$ cat src/rtl/gf_mul_seq.sv
// Bit-serial GF(2^M) multiplier, MSB-first, M cycles per product, valid/ready on both sides.
// Optional macro GF_MUL_ACC_EN: when defined, acc_mode=1 adds the new product into the previous z.
module gf_mul_seq #(
  parameter int           M    = 3,
  parameter logic [M:0]   POLY = 4'b1011
) (
  input  logic         clk,
  input  logic         rst,
  input  logic         in_valid,
  output logic         in_ready,
  input  logic [M-1:0] a,
  input  logic [M-1:0] b,
  input  logic         acc_mode,
  output logic         out_valid,
  input  logic         out_ready,
  output logic [M-1:0] z
);

  localparam int CNT_W = (M > 2) ? $clog2(M) : 1;

  typedef enum logic [1:0] {
    S_IDLE = 2'd0,
    S_RUN  = 2'd1,
    S_DONE = 2'd2
  } state_t;

  state_t             state_q;
  logic [M-1:0]       a_q;
  logic [M-1:0]       b_q;
  logic [M-1:0]       prod_q;
  logic [M-1:0]       prod_d;
  logic [M-1:0]       z_q;
  logic [M-1:0]       z_d;
  logic [CNT_W-1:0]   cnt_q;
  logic               out_valid_q;
  logic               accept;

  // Multiply by x modulo the field polynomial.
  function automatic logic [M-1:0] xt(input logic [M-1:0] x);
    xt = {x[M-2:0], 1'b0} ^ (x[M-1] ? POLY[M-1:0] : '0);
  endfunction

  // One Horner step: shift the partial product, then add a if the current b bit is set.
  function automatic logic [M-1:0] mac_step(input logic [M-1:0] p,
                                            input logic [M-1:0] x,
                                            input logic         bit_set);
    mac_step = xt(p) ^ (bit_set ? x : '0);
  endfunction

`ifdef GF_MUL_ACC_EN
  logic m_q;
`else
  logic acc_mode_unused;
  assign acc_mode_unused = acc_mode;
`endif

  assign in_ready  = ~rst & ((state_q == S_IDLE) | ((state_q == S_DONE) & out_ready));
  assign accept    = in_valid & in_ready;
  assign out_valid = out_valid_q;
  assign z         = z_q;

  always_comb begin
    prod_d = mac_step(prod_q, a_q, b_q[cnt_q]);
`ifdef GF_MUL_ACC_EN
    z_d = m_q ? (z_q ^ prod_d) : prod_d;
`else
    z_d = prod_d;
`endif
  end

  always_ff @(posedge clk) begin
    if (rst) begin
      state_q     <= S_IDLE;
      out_valid_q <= 1'b0;
      z_q         <= '0;
      prod_q      <= '0;
      cnt_q       <= '0;
      a_q         <= '0;
      b_q         <= '0;
`ifdef GF_MUL_ACC_EN
      m_q         <= 1'b0;
`endif
    end else begin
      case (state_q)
        S_IDLE: begin
          if (accept) state_q <= S_RUN;
        end
        S_RUN: begin
          prod_q <= prod_d;
          cnt_q  <= cnt_q - CNT_W'(1);
          if (cnt_q == '0) begin
            z_q         <= z_d;
            out_valid_q <= 1'b1;
            state_q     <= S_DONE;
          end
        end
        S_DONE: begin
          // Result is consumed; a new operand pair may be taken on the same edge.
          if (out_ready) begin
            out_valid_q <= 1'b0;
            state_q     <= accept ? S_RUN : S_IDLE;
          end
        end
        default: state_q <= S_IDLE;
      endcase

      if (accept) begin
        a_q    <= a;
        b_q    <= b;
        prod_q <= '0;
        cnt_q  <= CNT_W'(M - 1);
`ifdef GF_MUL_ACC_EN
        m_q    <= acc_mode;
`endif
      end
    end
  end

endmodule

$ cat config.mk
export PLATFORM = ihp-sg13g2
export DESIGN_NAME = gf_mul_seq
export DESIGN_NICKNAME = d
export VERILOG_FILES = /design/src/rtl/gf_mul_seq.sv
export SDC_FILE = /design/constraint.sdc
export NUM_CORES = 1
export LEC_CHECK = 0
export BUFFER_PORTS_ARGS = -buffer_cell sg13g2_buf_1
export CAP_MARGIN = 10
export CORE_AREA = 24 24 87 90
export DETAILED_ROUTE_END_ITERATION = 8
export DIE_AREA = 0 0 111 114
export PLACE_DENSITY_LB_ADDON = 0.08
export SKIP_CTS_REPAIR_TIMING = 1
export SLEW_MARGIN = 20
export SYNTH_ARGS = -nofsm -noshare
export SYNTH_HDL_FRONTEND = slang
export SYNTH_SLANG_ARGS = --single-unit
$ cat constraint.sdc
create_clock -name clk -period 1.7 [get_ports clk]
set_input_delay 0.17 -clock clk [delete_from_list [all_inputs] [get_ports clk]]
set_output_delay 0.17 -clock clk [all_outputs]
set_load 0.02 [all_outputs]
$ cat ihp-sg13g2_excerpts/config.mk
# Some lines of ihp-sg13g2/config.mk
# The design's config.mk overrides what is set with ?=.
export DONT_USE_CELLS += \
sg13g2_lgcp_1 \
sg13g2_sighold \
sg13g2_slgcp_1 \
sg13g2_dfrbp_2
export MIN_ROUTING_LAYER    ?= Metal2
export MAX_ROUTING_LAYER    ?= Metal5
$ cat ihp-sg13g2_excerpts/tech.lef
# Some lines of ihp-sg13g2/lef/sg13g2_tech.lef
LAYER Metal2
  TYPE ROUTING ;
  DIRECTION VERTICAL ;
  PITCH 0.48 ;
  WIDTH 0.20 ;
END Metal2
LAYER Metal3
  TYPE ROUTING ;
  DIRECTION HORIZONTAL ;
  PITCH 0.42 ;
  WIDTH 0.20 ;
END Metal3
LAYER Metal4
  TYPE ROUTING ;
  DIRECTION VERTICAL ;
  PITCH 0.48 ;
  WIDTH 0.20 ;
END Metal4
LAYER Metal5
  TYPE ROUTING ;
  DIRECTION HORIZONTAL ;
  PITCH 0.42 ;
  WIDTH 0.20 ;
END Metal5
# Some lines of ihp-sg13g2/lef/sg13g2_stdcell.lef
SITE CoreSite
  CLASS CORE ;
  SIZE 0.48 BY 3.78 ;
END CoreSite
$ cat ihp-sg13g2_excerpts/setRC.tcl
# Some lines of ihp-sg13g2/setRC.tcl
# kohm/um and pF/um, for estimates until the routed wires are extracted.
set_layer_rc -layer Metal2 -resistance 2.53519E-03 -capacitance 1.69121E-04
set_layer_rc -layer Metal3 -resistance 1.54329E-03 -capacitance 1.82832E-04
set_layer_rc -layer Metal4 -resistance 6.31424E-04 -capacitance 1.66454E-04
set_layer_rc -layer Metal5 -resistance 6.84051E-04 -capacitance 8.57431E-05
set_wire_rc -signal -resistance 2.07259E-03 -capacitance 1.73072E-04
set_wire_rc -clock -resistance 2.48603E-03 -capacitance 1.44812E-04
$ cat ihp-sg13g2_excerpts/cells.lib
/* An excerpt, not the whole library; the values are those that the flow read. Cells: for some kinds
   of gate, the type with the most instances after synthesis of run 1. It also covers part of the
   worst setup path after layout of run 1. Some of that path's arcs have their delay table, with
   only the index points near the path's slews and loads. Where several tables fit an arc's edges,
   the slowest sets its delay; tables that set no delay on this path are left out. Other cells,
   attributes and tables are omitted. */
/* ihp-sg13g2/lib/sg13g2_stdcell_typ_1p20V_25C.lib */
library (sg13g2_stdcell_typ_1p20V_25C) {
  delay_model : table_lookup;
  capacitive_load_unit (1,pf);
  leakage_power_unit : "1pW";
  time_unit : "1ns";
  voltage_unit : "1V";
  nom_temperature : 25;
  nom_voltage : 1.2;
  operating_conditions (sg13g2_stdcell_typ_1p20V_25C) {
    process : 1;
    temperature : 25;
    voltage : 1.2;
  }
  lu_table_template (TIMING_DELAY_7x7ds1) {
    variable_1 : input_net_transition;
    variable_2 : total_output_net_capacitance;
  }
  cell (sg13g2_and4_2) {
    area : 16.3296;
    pin (X) {
      direction : "output";
      function : "(A*B*C*D)";
      timing () {
        related_pin : "D";
        timing_sense : positive_unate;
        timing_type : combinational;
        cell_fall (TIMING_DELAY_7x7ds1) {
          index_1 ("0.0966, 0.174");
          index_2 ("0.001, 0.0468");
          values ( \
            "0.129998, 0.198874", \
            "0.161638, 0.232133" \
          );
        }
      }
    }
    pin (A) {
      direction : "input";
      capacitance : 0.00237367;
    }
    pin (B) {
      direction : "input";
      capacitance : 0.00249258;
    }
    pin (C) {
      direction : "input";
      capacitance : 0.00249039;
    }
    pin (D) {
      direction : "input";
      capacitance : 0.0024971;
    }
  }
  cell (sg13g2_buf_1) {
    area : 7.2576;
    pin (X) {
      direction : "output";
      function : "A";
      timing () {
        related_pin : "A";
        timing_sense : positive_unate;
        timing_type : combinational;
        cell_fall (TIMING_DELAY_7x7ds1) {
          index_1 ("0.0186, 0.0966");
          index_2 ("0.0234, 0.039");
          values ( \
            "0.107891, 0.142774", \
            "0.142136, 0.177085" \
          );
        }
      }
    }
    pin (A) {
      direction : "input";
      capacitance : 0.00226339;
    }
  }
  cell (sg13g2_dfrbpq_1) {
    area : 48.9888;
    cell_leakage_power : 510.516;
    pin (Q) {
      direction : "output";
      function : "IQ";
      timing () {
        related_pin : "CLK";
        timing_sense : non_unate;
        timing_type : rising_edge;
        cell_rise (TIMING_DELAY_7x7ds1) {
          index_1 ("0.0186, 0.0966");
          index_2 ("0.0234, 0.039");
          values ( \
            "0.221556, 0.264872", \
            "0.259702, 0.303134" \
          );
        }
      }
    }
    pin (CLK) {
      direction : "input";
      capacitance : 0.00276968;
    }
    pin (D) {
      direction : "input";
      capacitance : 0.00141962;
    }
    pin (RESET_B) {
      direction : "input";
      capacitance : 0.00508666;
    }
    ff (IQ,IQN) {
      clear : "RESET_B'";
      clocked_on : "CLK";
      next_state : "D";
    }
  }
  cell (sg13g2_mux2_1) {
    area : 18.144;
    pin (X) {
      direction : "output";
      function : "(!S*A0)+(S*A1)";
      timing () {
        related_pin : "S";
        timing_sense : negative_unate;
        timing_type : combinational;
        when : "(A0 * !A1)";
        cell_fall (TIMING_DELAY_7x7ds1) {
          index_1 ("0.0186, 0.0966, 0.174");
          index_2 ("0.001, 0.0234");
          values ( \
            "0.138607, 0.204684", \
            "0.171992, 0.237997", \
            "0.193266, 0.259153" \
          );
        }
      }
    }
    pin (A0) {
      direction : "input";
      capacitance : 0.00278055;
    }
    pin (A1) {
      direction : "input";
      capacitance : 0.00288461;
    }
    pin (S) {
      direction : "input";
      capacitance : 0.00505031;
    }
  }
  cell (sg13g2_nand2_1) {
    area : 7.2576;
    cell_leakage_power : 81.2456;
    pin (Y) {
      direction : "output";
      function : "!(A*B)";
    }
    pin (A) {
      direction : "input";
      capacitance : 0.00288593;
    }
    pin (B) {
      direction : "input";
      capacitance : 0.00297812;
    }
  }
  cell (sg13g2_nor2_1) {
    area : 7.2576;
    cell_leakage_power : 82.9235;
    pin (Y) {
      direction : "output";
      function : "!(A+B)";
    }
    pin (A) {
      direction : "input";
      capacitance : 0.00304068;
    }
    pin (B) {
      direction : "input";
      capacitance : 0.00291906;
    }
  }
  cell (sg13g2_nor4_1) {
    area : 10.8864;
    pin (Y) {
      direction : "output";
      function : "!(A+B+C+D)";
      timing () {
        related_pin : "C";
        timing_sense : negative_unate;
        timing_type : combinational;
        cell_rise (TIMING_DELAY_7x7ds1) {
          index_1 ("0.0186, 0.0966");
          index_2 ("0.001, 0.0234, 0.039");
          values ( \
            "0.0976314, 0.364548, 0.54786", \
            "0.121566, 0.390387, 0.574334" \
          );
        }
      }
    }
    pin (A) {
      direction : "input";
      capacitance : 0.00298675;
    }
    pin (B) {
      direction : "input";
      capacitance : 0.003003;
    }
    pin (C) {
      direction : "input";
      capacitance : 0.00297233;
    }
    pin (D) {
      direction : "input";
      capacitance : 0.00283259;
    }
  }
  cell (sg13g2_o21ai_1) {
    area : 9.072;
    cell_leakage_power : 126.64;
    pin (Y) {
      direction : "output";
      function : "!((A1+A2)*B1)";
    }
    pin (A1) {
      direction : "input";
      capacitance : 0.00337155;
    }
    pin (A2) {
      direction : "input";
      capacitance : 0.0033406;
    }
    pin (B1) {
      direction : "input";
      capacitance : 0.00320963;
    }
  }
}
Use of the excerpt's cells after synthesis of run 1
instances and area
  cell                           number  area (um2)
  dfrbpq_1                       17      832.8
  nand2_1                        14      101.6
  o21ai_1                        11      99.8
  nor2_1                         7       50.8
  nor4_1                         3       32.7
  and4_2                         2       32.7
  mux2_1                         1       18.1
  types not in the excerpt (23)  52      573.4
  total                          107     1741.8

Cell delays on the worst setup path of the routed design of run 1
Loads are pin plus wire capacitance. Wire resistance can move a delay away from a plain table lookup.

start of the path
  path kind = register -> register
  launch clock arrival = 0.1889 ns

arc by arc
  cell      timing arc  edges       wire delay to the input (ns)  input slew (ns)  load capacitance (pF)  cell delay (ns)
  dfrbpq_1  CLK->Q      rise->rise  0.0000                        0.0506           0.0284                 0.2509
  mux2_1    S->X        rise->fall  0.0006                        0.1210           0.0038                 0.1870
  mux2_2    A0->X       fall->fall  0.0000                        0.0370           0.0206                 0.1628
  buf_1     A->X        fall->fall  0.0002                        0.0618           0.0362                 0.1554
  and4_2    D->X        fall->fall  0.0003                        0.1175           0.0042                 0.1433
  nor4_1    C->Y        fall->rise  0.0000                        0.0274           0.0030                 0.1238

at the end point
  arrival = 1.2132 ns
  required time = 1.7528 ns
  path slack = 0.5396 ns

==> key figures, run 1 <==
Final layout
  • Final standard cell utilization of the core: 0.524
  • NumNets Final: 155
  • Share of layout cells above drive strength 1: 0.103
  • Diodes inserted: 0
  • Layout fillers: 240
  • Area Overhead vs Synth: 14.4%
  • Post-route standard cell area excluding fillers: 1990 um2

GRT
  • Antenna violations before repair: 0
  • Vias in the first global route: 813
  • Global-route wire length before repair: 4.69 mm
  • GR Overflow Total: 0
  • Global routing usage summed across all routing layers: 0.0345
  • Maximum number of pins on one net before global-route repair: 9

STA
  • Slew at the pin closest to its max-slew limit: about 0.25 ns
  • Final cycle utilization of the critical path: 0.683
  • Number of max-fanout violations in the final report: 0
  • Max Clock Skew: between 0.003 and 0.004 ns
  • Number of endpoints failing setup at the final stage: 0
  • Remaining max-slew budget at the tightest pin: 0.899
  • RSZ-0062 raised after global routing: no
  • Final slew viol count: 0
  • Final Critical Period: between 1 and 1.5 ns
  • Fin Setup TNS: 0 ns
  • Highest achievable clock rate: 862 MHz
  • Final hold violation count: 0

Worst hold path
  • Endpoint of the worst hold-timing path: a_q[1]$_SDFFE_PP0P_
  • Number of stages on the worst hold path: 3
  • HP Class: input port to flip-flop
  • Start point of the worst hold path: a[1]

Floorplanning
  • Tap cell instance count: 0
  • Starting Density: 0.458
  • Total core area: roughly 3800 um2
  • Number of core rows: 16
  • Number of I/O pins: 16
  • Die height: 114 um
  • Die W: 111 um
  • Full die area: 12,700 um2

Routing
  • Vias after detailed routing: roughly 770
  • First-pass detailed-route iteration total: 4
  • Via density per instance: around 5.3
  • Drc violations: 0
  • Total wire length: 2.74 mm
  • Drt first-iter violations: 11
  • Average wire per standard cell: 18.9 um
  • Count of antenna-violating nets left after detailed routing: 0

Synthesis
  • Sequential cell area fraction in the yosys report: 0.478
  • Netlist Area Pre-Place: 1740 um2
  • Leading cell types by count after synthesis: 17 x dfrbpq_1, 14 x nand2_1, 11 x o21ai_1, 7 x nor2_1
  • Instance count of the mapped netlist: 107
  • Number of warnings issued by yosys: 1
  • Number of distinct standard cells referenced by the synthesized netlist: 30
  • Total of flip-flops plus latches after synthesis: 17
  • Share of the synthesized area in the top cell type: 0.478
  • Most used standard cell by instance count after synthesis: dfrbpq_1
  • Post-synth top flop: dfrbpq_1
  • Synth Area per Inst: 16.3 um2
  • Area contributors post-synth: dfrbpq_1 48%, nand2_1 5.8%, o21ai_1 5.7%
  • Cell type contributing the most total cell area after synthesis: dfrbpq_1

Status
  • Status: finished, final reports clean

Power and ir drop
  • Pwr/cell area: 443 nW/um2
  • Worst VDD drop: 5.28 mV
  • Static leakage: 117 nW

Place
  • Detailed placer's ending HPWL: roughly 2.1 mm
  • IO buf count: 14
  • Routability cong.: approximately 0.47
  • Placed cell areas: 1930 um2

Clock network
  • Worst-case clock buffer depth: 2
  • Worst-skew pair later-pin latency: between 0.15 and 0.2 ns
  • Clock buffer count from CTS: 5
  • CTS H-Tree Depth: 2
  • CTS clk-pin slew, worst paths: 0.05 ns
  • Sink Count: 17
  • TritonCTS clock tree: built
  • Cell at the root of the clock tree: buf_2

Worst setup path
  • Arrival time worst endpoint: 1.21 ns
  • Worst R2R Start: cnt_q[0]$_SDFFE_PP0P_
  • Worst-path fanout max: 8
  • Setup crit start kind: flip-flop
  • Required @ worst endpoint: 1.75 ns
  • Crit path capture type: flip-flop
  • Reg2Reg Capture Point: prod_q[2]$_SDFFE_PP0P_
  • Kind of critical path: flip-flop to flip-flop
  • FF-to-FF setup slack: 0.54 ns
  • Number of cells on the worst reg-to-reg path: 5

Flow run
  • Max-cap violations: 0
## power by group
part	total, mW	switching [mW]	internal (mW)
Clock	0.156	0.0921	0.0636
Sequential	0.605	0.0201	0.585
Combinational	0.123	0.0739	0.0489
## worst max path at each step
stage,start,to,slack (ns),cells after the start
after floorplan,cnt_q[0]$_SDFFE_PP0P_,z[0]$_SDFFE_PP0P_,0.78,5
after global placement,cnt_q[0]$_SDFFE_PP0P_,prod_q[2]$_SDFFE_PP0P_,0.57,5
after global routing,cnt_q[0]$_SDFFE_PP0P_,prod_q[2]$_SDFFE_PP0P_,0.41,5
after detailed placement,cnt_q[0]$_SDFFE_PP0P_,prod_q[2]$_SDFFE_PP0P_,0.55,5
final,cnt_q[0]$_SDFFE_PP0P_,prod_q[2]$_SDFFE_PP0P_,0.54,5
after CTS,cnt_q[0]$_SDFFE_PP0P_,prod_q[2]$_SDFFE_PP0P_,0.53,5
## through the flow
step	hold slack [ns]	setup slack (ns)	instances	total power [mW]
after floorplan	0.266	0.784	123	0.710
after global placement	0.284	0.570	137	0.735
after detailed placement	0.286	0.554	137	0.737
after CTS	0.120	0.534	145	0.891
after global routing	0.116	0.410	145	0.931
final	0.127	0.540	145	0.883
## routing by layer
layer	up-vias	global-route usage	share of wire	routed length, um
Metal1	442	-	-	-
Metal2	315	0.0891	0.57	1550
Metal3	11	0.0537	0.42	1160
Metal4	0	0	0.010	28
Metal5	-	0	0	0
## final cells by class
cell class                      instances  area, um2  share of cell area
Inverter                                4       21.8              0.0109
Timing Repair Buffer                   19        138              0.0692
Sequential cell                        17        833               0.418
Clock buffer                            5       45.4              0.0228
Tie cell                               17        123              0.0619
Multi-Input combinational cell         80        815               0.409
Clock inverter                          3       16.3             0.00820
## layout by cell type (no fill, tap or decap), drive strengths merged, types with 5 or more instances in the layout
cell type  netlist  final
a21oi            7      7
buf              5     24
dfrbpq          17     17
inv              4      7
nand2           14     14
nand3            6      6
nor2             8      8
nor3             5      5
o21ai           11     11
tiehi            1     17
## critical path, stage by stage (launching register included)
cell and delay, ns:
dfrbpq_1 0.25, mux2_1 0.19, mux2_2 0.16, buf_1 0.16
and4_2 0.14, nor4_1 0.12
## cell families after synthesis
family / count (synthesis) / synth area share
AND/OR/NAND/NOR: 56 / 0.318
AO/OA/AOI/OAI: 20 / 0.111
flip-flops: 17 / 0.478
buffers and inverters: 9 / 0.0500
XOR/XNOR: 2 / 0.0167
multiplexers: 2 / 0.0219
other: 1 / 0.00417
## flip-flops by register name (all words and copies together) (netlist names)
name       cells
a_q            3
z              3
prod_q         3
out_valid      1
state_q        2
b_q            3
cnt_q          2
No activity file was read; power rests on OpenSTA's default activity.
==> run 2: changes to the inputs <==
==> constraint.sdc (replaced) <==
create_clock -name clk -period 1 [get_ports clk]
set_input_delay 0.1 -clock clk [delete_from_list [all_inputs] [get_ports clk]]
set_output_delay 0.1 -clock clk [all_outputs]
set_load 0.02 [all_outputs]
==> run 2 against run 1 <==
Via count rose by 6.6%. Critical endpoint is now z[0]$_SDFFE_PP0P_. Critical path depth did not move. Combinational power rose by 91%. Cell area rose by 5.1%. Highest routed layer unchanged.
==> key figures, run 2 (synthesis gave the netlist of run 1 again) <==
Status
  • Status: finished, final reports clean (unchanged)

Floorplanning
  • Number of I/O pins: 16 (unchanged)
  • Tap cell instance count: 0 (unchanged)
  • Full die area: 12,700 um2 (unchanged)
  • Total core area: 3800 um2 (unchanged)
  • Die height: 114 um (unchanged)
  • Number of core rows: 16 (unchanged)
  • Starting Density: 0.458 (unchanged)
  • Die W: 111 um (unchanged)

Routing
  • Via density per instance: 5.22 (was 5.30)
  • Drt first-iter violations: 47 (was 11)
  • Total wire length: 2.91 mm (was 2.74 mm)
  • First-pass detailed-route iteration total: 4 (unchanged)
  • Drc violations: 0 (unchanged)
  • Vias after detailed routing: 819 (was 768)
  • Count of antenna-violating nets left after detailed routing: 0 (unchanged)
  • Average wire per standard cell: 18.5 um (was 18.9 um)

GRT
  • Global-route wire length before repair: 4.87 mm (was 4.69 mm)
  • Global routing usage summed across all routing layers: 0.0357 (was 0.0345)
  • Maximum number of pins on one net before global-route repair: 9 (unchanged)
  • Vias in the first global route: 858 (was 813)
  • Antenna violations before repair: 0 (unchanged)
  • GR Overflow Total: 0 (unchanged)

Worst setup path
  • Setup crit start kind: flip-flop (unchanged)
  • Reg2Reg Capture Point: z[0]$_SDFFE_PP0P_ (was prod_q[2]$_SDFFE_PP0P_)
  • Launching element of the worst setup path: cnt_q[0]$_SDFFE_PP0P_ (unchanged)
  • Kind of critical path: flip-flop to flip-flop (unchanged)
  • Capturing instance or port of the critical path: z[0]$_SDFFE_PP0P_ (was prod_q[2]$_SDFFE_PP0P_)
  • Worst R2R Start: cnt_q[0]$_SDFFE_PP0P_ (unchanged)
  • Number of cells on the worst reg-to-reg path: 5 (unchanged)
  • Worst-path fanout max: 7 (was 8)
  • Crit path capture type: flip-flop (unchanged)
  • Arrival time worst endpoint: 1.01 ns (was 1.21 ns)
  • FF-to-FF setup slack: 0.06 ns (was 0.54 ns)
  • Required @ worst endpoint: 1.07 ns (was 1.75 ns)

Final layout
  • Area Overhead vs Synth: 20.2% (was 14.4%)
  • Most common library cell in the layout ignoring fill and taps: buf_1 (unchanged)
  • Share of layout cells above drive strength 1: 0.140 (was 0.103)
  • Diodes inserted: 0 (unchanged)
  • NumNets Final: 167 (was 155)
  • Most frequent cells in the layout: 28 x buf_1, 17 x tiehi, 14 x nand2_1, 14 x dfrbpq_1, 11 x o21ai_1 (was 19 x buf_1, 17 x dfrbpq_1, 17 x tiehi, 14 x nand2_1, 11 x o21ai_1)

Clock network
  • Worst-case clock buffer depth: 2 (unchanged)
  • Worst-skew pair later-pin latency: 0.19 ns (about the same)
  • CTS H-Tree Depth: 2 (unchanged)
  • TritonCTS clock tree: built (unchanged)
  • Clock buffer count from CTS: 5 (unchanged)
  • Sink Count: 17 (unchanged)
  • Cell at the root of the clock tree: buf_2 (unchanged)
  • CTS clk-pin slew, worst paths: 0.06 ns (was 0.05 ns)

STA
  • Final-layout worst hold slack: 0.0539 ns (was 0.127 ns)
  • Max Clock Skew: 0.00876 ns (was 0.00346 ns)
  • Final slew viol count: 0 (unchanged)
  • Final Critical Period: 0.945 ns (was 1.16 ns)
  • Highest achievable clock rate: 1060 MHz (was 862 MHz)
  • Number of max-fanout violations in the final report: 0 (unchanged)
  • Final cycle utilization of the critical path: 0.945 (was 0.683)
  • RSZ-0062 raised after global routing: no (unchanged)
  • Slew at the pin closest to its max-slew limit: 0.211 ns (was 0.253 ns)
  • Fin Setup TNS: 0 ns (unchanged)
  • Remaining max-slew budget at the tightest pin: 0.916 (was 0.899)
  • Number of endpoints failing setup at the final stage: 0 (unchanged)
  • Final hold violation count: 0 (unchanged)

Place
  • IO buf count: 14 (unchanged)
  • Detailed placer's ending HPWL: 2.27 mm (was 2.14 mm)
  • Routability cong.: 0.475 (was 0.474)

Power and ir drop
  • Pwr/cell area: 732 nW/um2 (was 443 nW/um2)
  • Worst VDD drop: 5.11 mV (was 5.28 mV)
  • Switching fraction of total power: 0.213 (was 0.211)
  • Internal power summed over all cells: 1.21 mW (was 697 uW)
  • Sw power: 327 uW (was 186 uW)
  • Static leakage: 114 nW (was 117 nW)
  • Combinational group share of total power: 0.154 (was 0.139)
  • Fraction of power consumed by sequential logic: 0.672 (was 0.685)
  • Total chip power: 1.53 mW (was 883 uW)
  • Part of the power in the clock network: 0.174 (was 0.176)

Worst hold path
  • Number of stages on the worst hold path: 3 (unchanged)
  • HP Class: input port to flip-flop (unchanged)

Flow run
  • Max-cap violations: 0 (unchanged)
==> run 2: changes by cell type in the layout (fill, tap and decap cells not counted), sizes merged <==
cell	delta
buf	+12
==> run 2: metal layers <==
metal   global-route usage  wire [um]
Metal5                   0          0
Metal4                   0         44
Metal2              0.0902       1620
Metal3              0.0568       1240
==> run 2: worst min path at each step <==
stage,slack [ns],startpoint,end
finish,0.05,a[1],a_q[1]$_SDFFE_PP0P_
global route,0.04,a[2],a_q[2]$_SDFFE_PP0P_
floorplan,0.20,a[0],a_q[0]$_SDFFE_PP0P_
global placement,0.26,b[1],b_q[1]$_SDFFE_PP0P_
CTS,0.05,a[1],a_q[1]$_SDFFE_PP0P_
detailed placement,0.26,a[2],a_q[2]$_SDFFE_PP0P_
==> run 2: power by group through the flow <==
stage / registers, mW / logic (mW) / clock network (mW)
6_report: 1.03 / 0.235 / 0.267
5_1_grt: 1.03 / 0.266 / 0.321
4_1_cts: 1.03 / 0.227 / 0.280
3_5_place_dp: 1.04 / 0.226 / 0
3_3_place_gp: 1.04 / 0.223 / 0
2_1_floorplan: 1.04 / 0.164 / 0
==> run 2: area by class of cell <==
type	count	area, um2
Fill cell	224	1710
Sequential cell	17	838
Multi-Input combinational cell	80	818
Timing Repair Buffer	31	230
Tie cell	17	123
Clock buffer	5	45.4
Inverter	4	21.8
Clock inverter	3	16.3
==> run 2: through the flow <==
| step | utilization | area [um2] | cells | worst slack, ns |
|---|---|---|---|---|
| after floorplan | - | 1860 | 123 | 0.0841 |
| after global placement | 0.523 | 1990 | 145 | 0.0390 |
| after detailed placement | 0.523 | 1990 | 145 | 0.0321 |
| after CTS | 0.540 | 2050 | 153 | 0.0118 |
| after global routing | 0.551 | 2090 | 157 | 0.00247 |
| final | 0.551 | 2090 | 157 | 0.0555 |
==> run 2: critical path, cell delays in order, from the launching register on <==
cell      delay (ns)
dfrbpq_2        0.21
mux2_1          0.16
mux2_2          0.18
buf_2           0.10
and4_1          0.10
nor3_2          0.08
==> run 3: changes to the inputs <==
--- a/config.mk
+++ b/config.mk
@@ -7,9 +7,9 @@
 export LEC_CHECK = 0
 export BUFFER_PORTS_ARGS = -buffer_cell sg13g2_buf_1
 export CAP_MARGIN = 10
-export CORE_AREA = 24 24 87 90
+export CORE_AREA = 24 24 91 94
 export DETAILED_ROUTE_END_ITERATION = 8
-export DIE_AREA = 0 0 111 114
+export DIE_AREA = 0 0 115 118
 export PLACE_DENSITY_LB_ADDON = 0.08
 export SKIP_CTS_REPAIR_TIMING = 1
 export SLEW_MARGIN = 20
==> run 3 against run 2 <==
Sequential share of layout area is 0.33 points lower. Critical path depth down 1. First-iteration DRC count up 2.1%. Register-to-register slack barely moved. Clock-buffer cell count unchanged. Via count fell by 0.61%. Sequential cell count is the same. Die area increased by 7.2%. Largest cell class unchanged. Routed wire length up 2.1%. Cell count is 0.64% lower. Highest routed layer unchanged. Non-clock buffer count shrank 1.
==> key figures, run 3 (synthesis gave the netlist of run 1 again) <==
Status
  • Status: finished, final reports clean (unchanged)

Floorplanning
  • Die W: 115 um (was 111 um)
  • Number of core rows: 17 (was 16)
  • Die height: 118 um (was 114 um)
  • Starting Density: 0.406 (was 0.458)
  • Number of I/O pins: 16 (unchanged)
  • Full die area: 13,600 um2 (was 12,700 um2)
  • Total core area: 4290 um2 (was 3800 um2)
  • Tap cell instance count: 0 (unchanged)

Place
  • Routability cong.: 0.463 (was 0.475)
  • Placed instance count: 143 (was 145)
  • Setup WS pre-CTS: 0.0282 ns (was 0.0321 ns)
  • Placed cell areas: 1980 um2 (was 1990 um2)
  • IO buf count: 14 (unchanged)
  • Detailed placer's ending HPWL: 2.35 mm (was 2.27 mm)

Routing
  • Detailed-routed wire length on Metal4: 39 um (was 44 um)
  • Drt first-iter violations: 48 (was 47)
  • First-pass detailed-route iteration total: 4 (unchanged)
  • Via density per instance: 5.22 (about the same)
  • Average wire per standard cell: 19.0 um (was 18.5 um)
  • WL Metal3: 1.24 mm (about the same)
  • Routed Metal2 length: 1.70 mm (was 1.62 mm)
  • Count of antenna-violating nets left after detailed routing: 0 (unchanged)
  • Total wire length: 2.97 mm (was 2.91 mm)
  • Drc violations: 0 (unchanged)
  • Vias after detailed routing: 814 (was 819)

STA
  • Final Critical Period: 0.930 ns (was 0.945 ns)
  • Final slew viol count: 0 (unchanged)
  • Final cycle utilization of the critical path: 0.930 (was 0.945)
  • Highest achievable clock rate: 1080 MHz (was 1060 MHz)
  • Fin Setup TNS: 0 ns (unchanged)
  • Number of endpoints failing setup at the final stage: 0 (unchanged)
  • Remaining max-slew budget at the tightest pin: 0.911 (was 0.916)
  • Final hold violation count: 0 (unchanged)
  • Smallest setup slack after layout: 0.0698 ns (was 0.0555 ns)
  • Max Clock Skew: 0.00627 ns (was 0.00876 ns)
  • Number of max-fanout violations in the final report: 0 (unchanged)
  • Slew at the pin closest to its max-slew limit: 0.222 ns (was 0.211 ns)

Worst setup path
  • Required @ worst endpoint: 1.05 ns (was 1.07 ns)
  • Crit path max-delay cell type: dfrbpq_2 (unchanged)
  • Kind of cell with the highest combined delay on the critical path: multiplexers (unchanged)
  • Worst path bufs/invs: 0 (was 1)
  • Crit path capture type: flip-flop (unchanged)
  • Arrival time worst endpoint: 0.98 ns (was 1.01 ns)
  • Worst R2R Start: cnt_q[0]$_SDFFE_PP0P_ (unchanged)
  • Setup crit start kind: flip-flop (unchanged)
  • Critical Path Max Stage Delay: 0.21 ns (about the same)
  • CP cell instances: mux2_1 > mux2_2 > and4_2 > nor4_1 (was mux2_1 > mux2_2 > buf_2 > and4_1 > nor3_2)
  • Kind of critical path: flip-flop to flip-flop (unchanged)
  • Worst-path fanout max: 8 (was 7)
  • Launching element of the worst setup path: cnt_q[0]$_SDFFE_PP0P_ (unchanged)

Clock network
  • Sink Count: 17 (unchanged)
  • Worst-case clock buffer depth: 2 (unchanged)
  • TritonCTS clock tree: built (unchanged)
  • Cell at the root of the clock tree: buf_2 (unchanged)
  • Clock buffer count from CTS: 5 (unchanged)
  • CTS H-Tree Depth: 2 (unchanged)
  • Worst-skew pair later-pin latency: 0.19 ns (about the same)
  • CTS clk-pin slew, worst paths: 0.06 ns (about the same)

Final layout
  • Most frequent cells in the layout: 26 x buf_1, 17 x tiehi, 15 x dfrbpq_1, 14 x nand2_1, 11 x o21ai_1 (was 28 x buf_1, 17 x tiehi, 14 x nand2_1, 14 x dfrbpq_1, 11 x o21ai_1)
  • Most common library cell in the layout ignoring fill and taps: buf_1 (unchanged)
  • Sequential cell area in the final layout: 836 um2 (was 838 um2)
  • Post-route standard cell area excluding fillers: 2110 um2 (was 2090 um2)
  • Share of layout cells above drive strength 1: 0.141 (was 0.140)
  • NumNets Final: 166 (was 167)
  • Layout fillers: 273 (was 224)
  • Total area of multi-input combinational cells: 818 um2 (unchanged)
  • Diodes inserted: 0 (unchanged)
  • Area Overhead vs Synth: 20.9% (was 20.2%)
  • Final standard cell count with taps included and fillers excluded: 156 (was 157)

GRT
  • Global routing usage summed across all routing layers: 0.0342 (was 0.0357)
  • Antenna violations before repair: 0 (unchanged)
  • Global-route wire length before repair: 5.00 mm (was 4.87 mm)
  • Maximum number of pins on one net before global-route repair: 9 (unchanged)
  • Vias in the first global route: 837 (was 858)
  • GR Overflow Total: 0 (unchanged)

Power and ir drop
  • Worst VDD drop: 4.77 mV (was 5.11 mV)
  • Static leakage: 141 nW (was 114 nW)
  • Total chip power: 1.54 mW (was 1.53 mW)
  • Pwr/cell area: 732 nW/um2 (about the same)

Flow run
  • Max-cap violations: 0 (unchanged)

Worst hold path
  • Start point of the worst hold path: a[1] (unchanged)
  • HP Class: input port to flip-flop (unchanged)
-- run 3: cell count changes in the layout (fill, tap and decap cells not counted) --
cell / previous run / this run
buf_1: 28 / 26
buf_2: 8 / 7
buf_4: 0 / 1
buf_8: 0 / 1
dfrbpq_1: 14 / 15
dfrbpq_2: 3 / 2
-- run 3: path summary, 6_finish.rpt --
| path | to | slack (ns) | depth (start not counted) |
|---|---|---|---|
| max | prod_q[2]$_SDFFE_PP0P_ | 0.07 | 4 |
| min reg2reg | b_q[0]$_SDFFE_PP0P_ | 0.31 | 2 |
| max reg2reg | prod_q[2]$_SDFFE_PP0P_ | 0.07 | 4 |
| min | a_q[1]$_SDFFE_PP0P_ | 0.06 | 3 |
-- run 3: cell type report --
cell class / instances / share of cell area
clock buffer: 5 / 0.0215
clock inverter: 3 / 0.00775
inverter: 4 / 0.0103
multi-input combinational: 80 / 0.388
sequential: 17 / 0.397
tie: 17 / 0.0586
timing repair buffer: 30 / 0.116
-- run 3: through the flow --
step                      utilization  hold WS (ns)
after floorplan                     -         0.196
after global placement          0.461         0.255
after detailed placement        0.461         0.258
after CTS                       0.476        0.0490
after global routing            0.491        0.0439
final                           0.491        0.0635
-- run 3: power breakdown --
| part | internal [mW] | total (mW) | switching (mW) |
|---|---|---|---|
| clock network | 0.108 | 0.268 | 0.159 |
| logic | 0.110 | 0.247 | 0.137 |
| registers | 0.995 | 1.03 | 0.0323 |
-- run 3: worst register-to-register path, stage delays in order (launching register included) --
cell and delay (ns):
dfrbpq_2 0.21, mux2_1 0.16, mux2_2 0.19, and4_2 0.12
nor4_1 0.11
-- run 3: layer usage --
layer	up-vias	track usage	part of all wire
Metal1	463	-	-
Metal2	339	0.0873	0.57
Metal3	12	0.0528	0.42
Metal4	0	0	0.013
Metal5	-	0	0
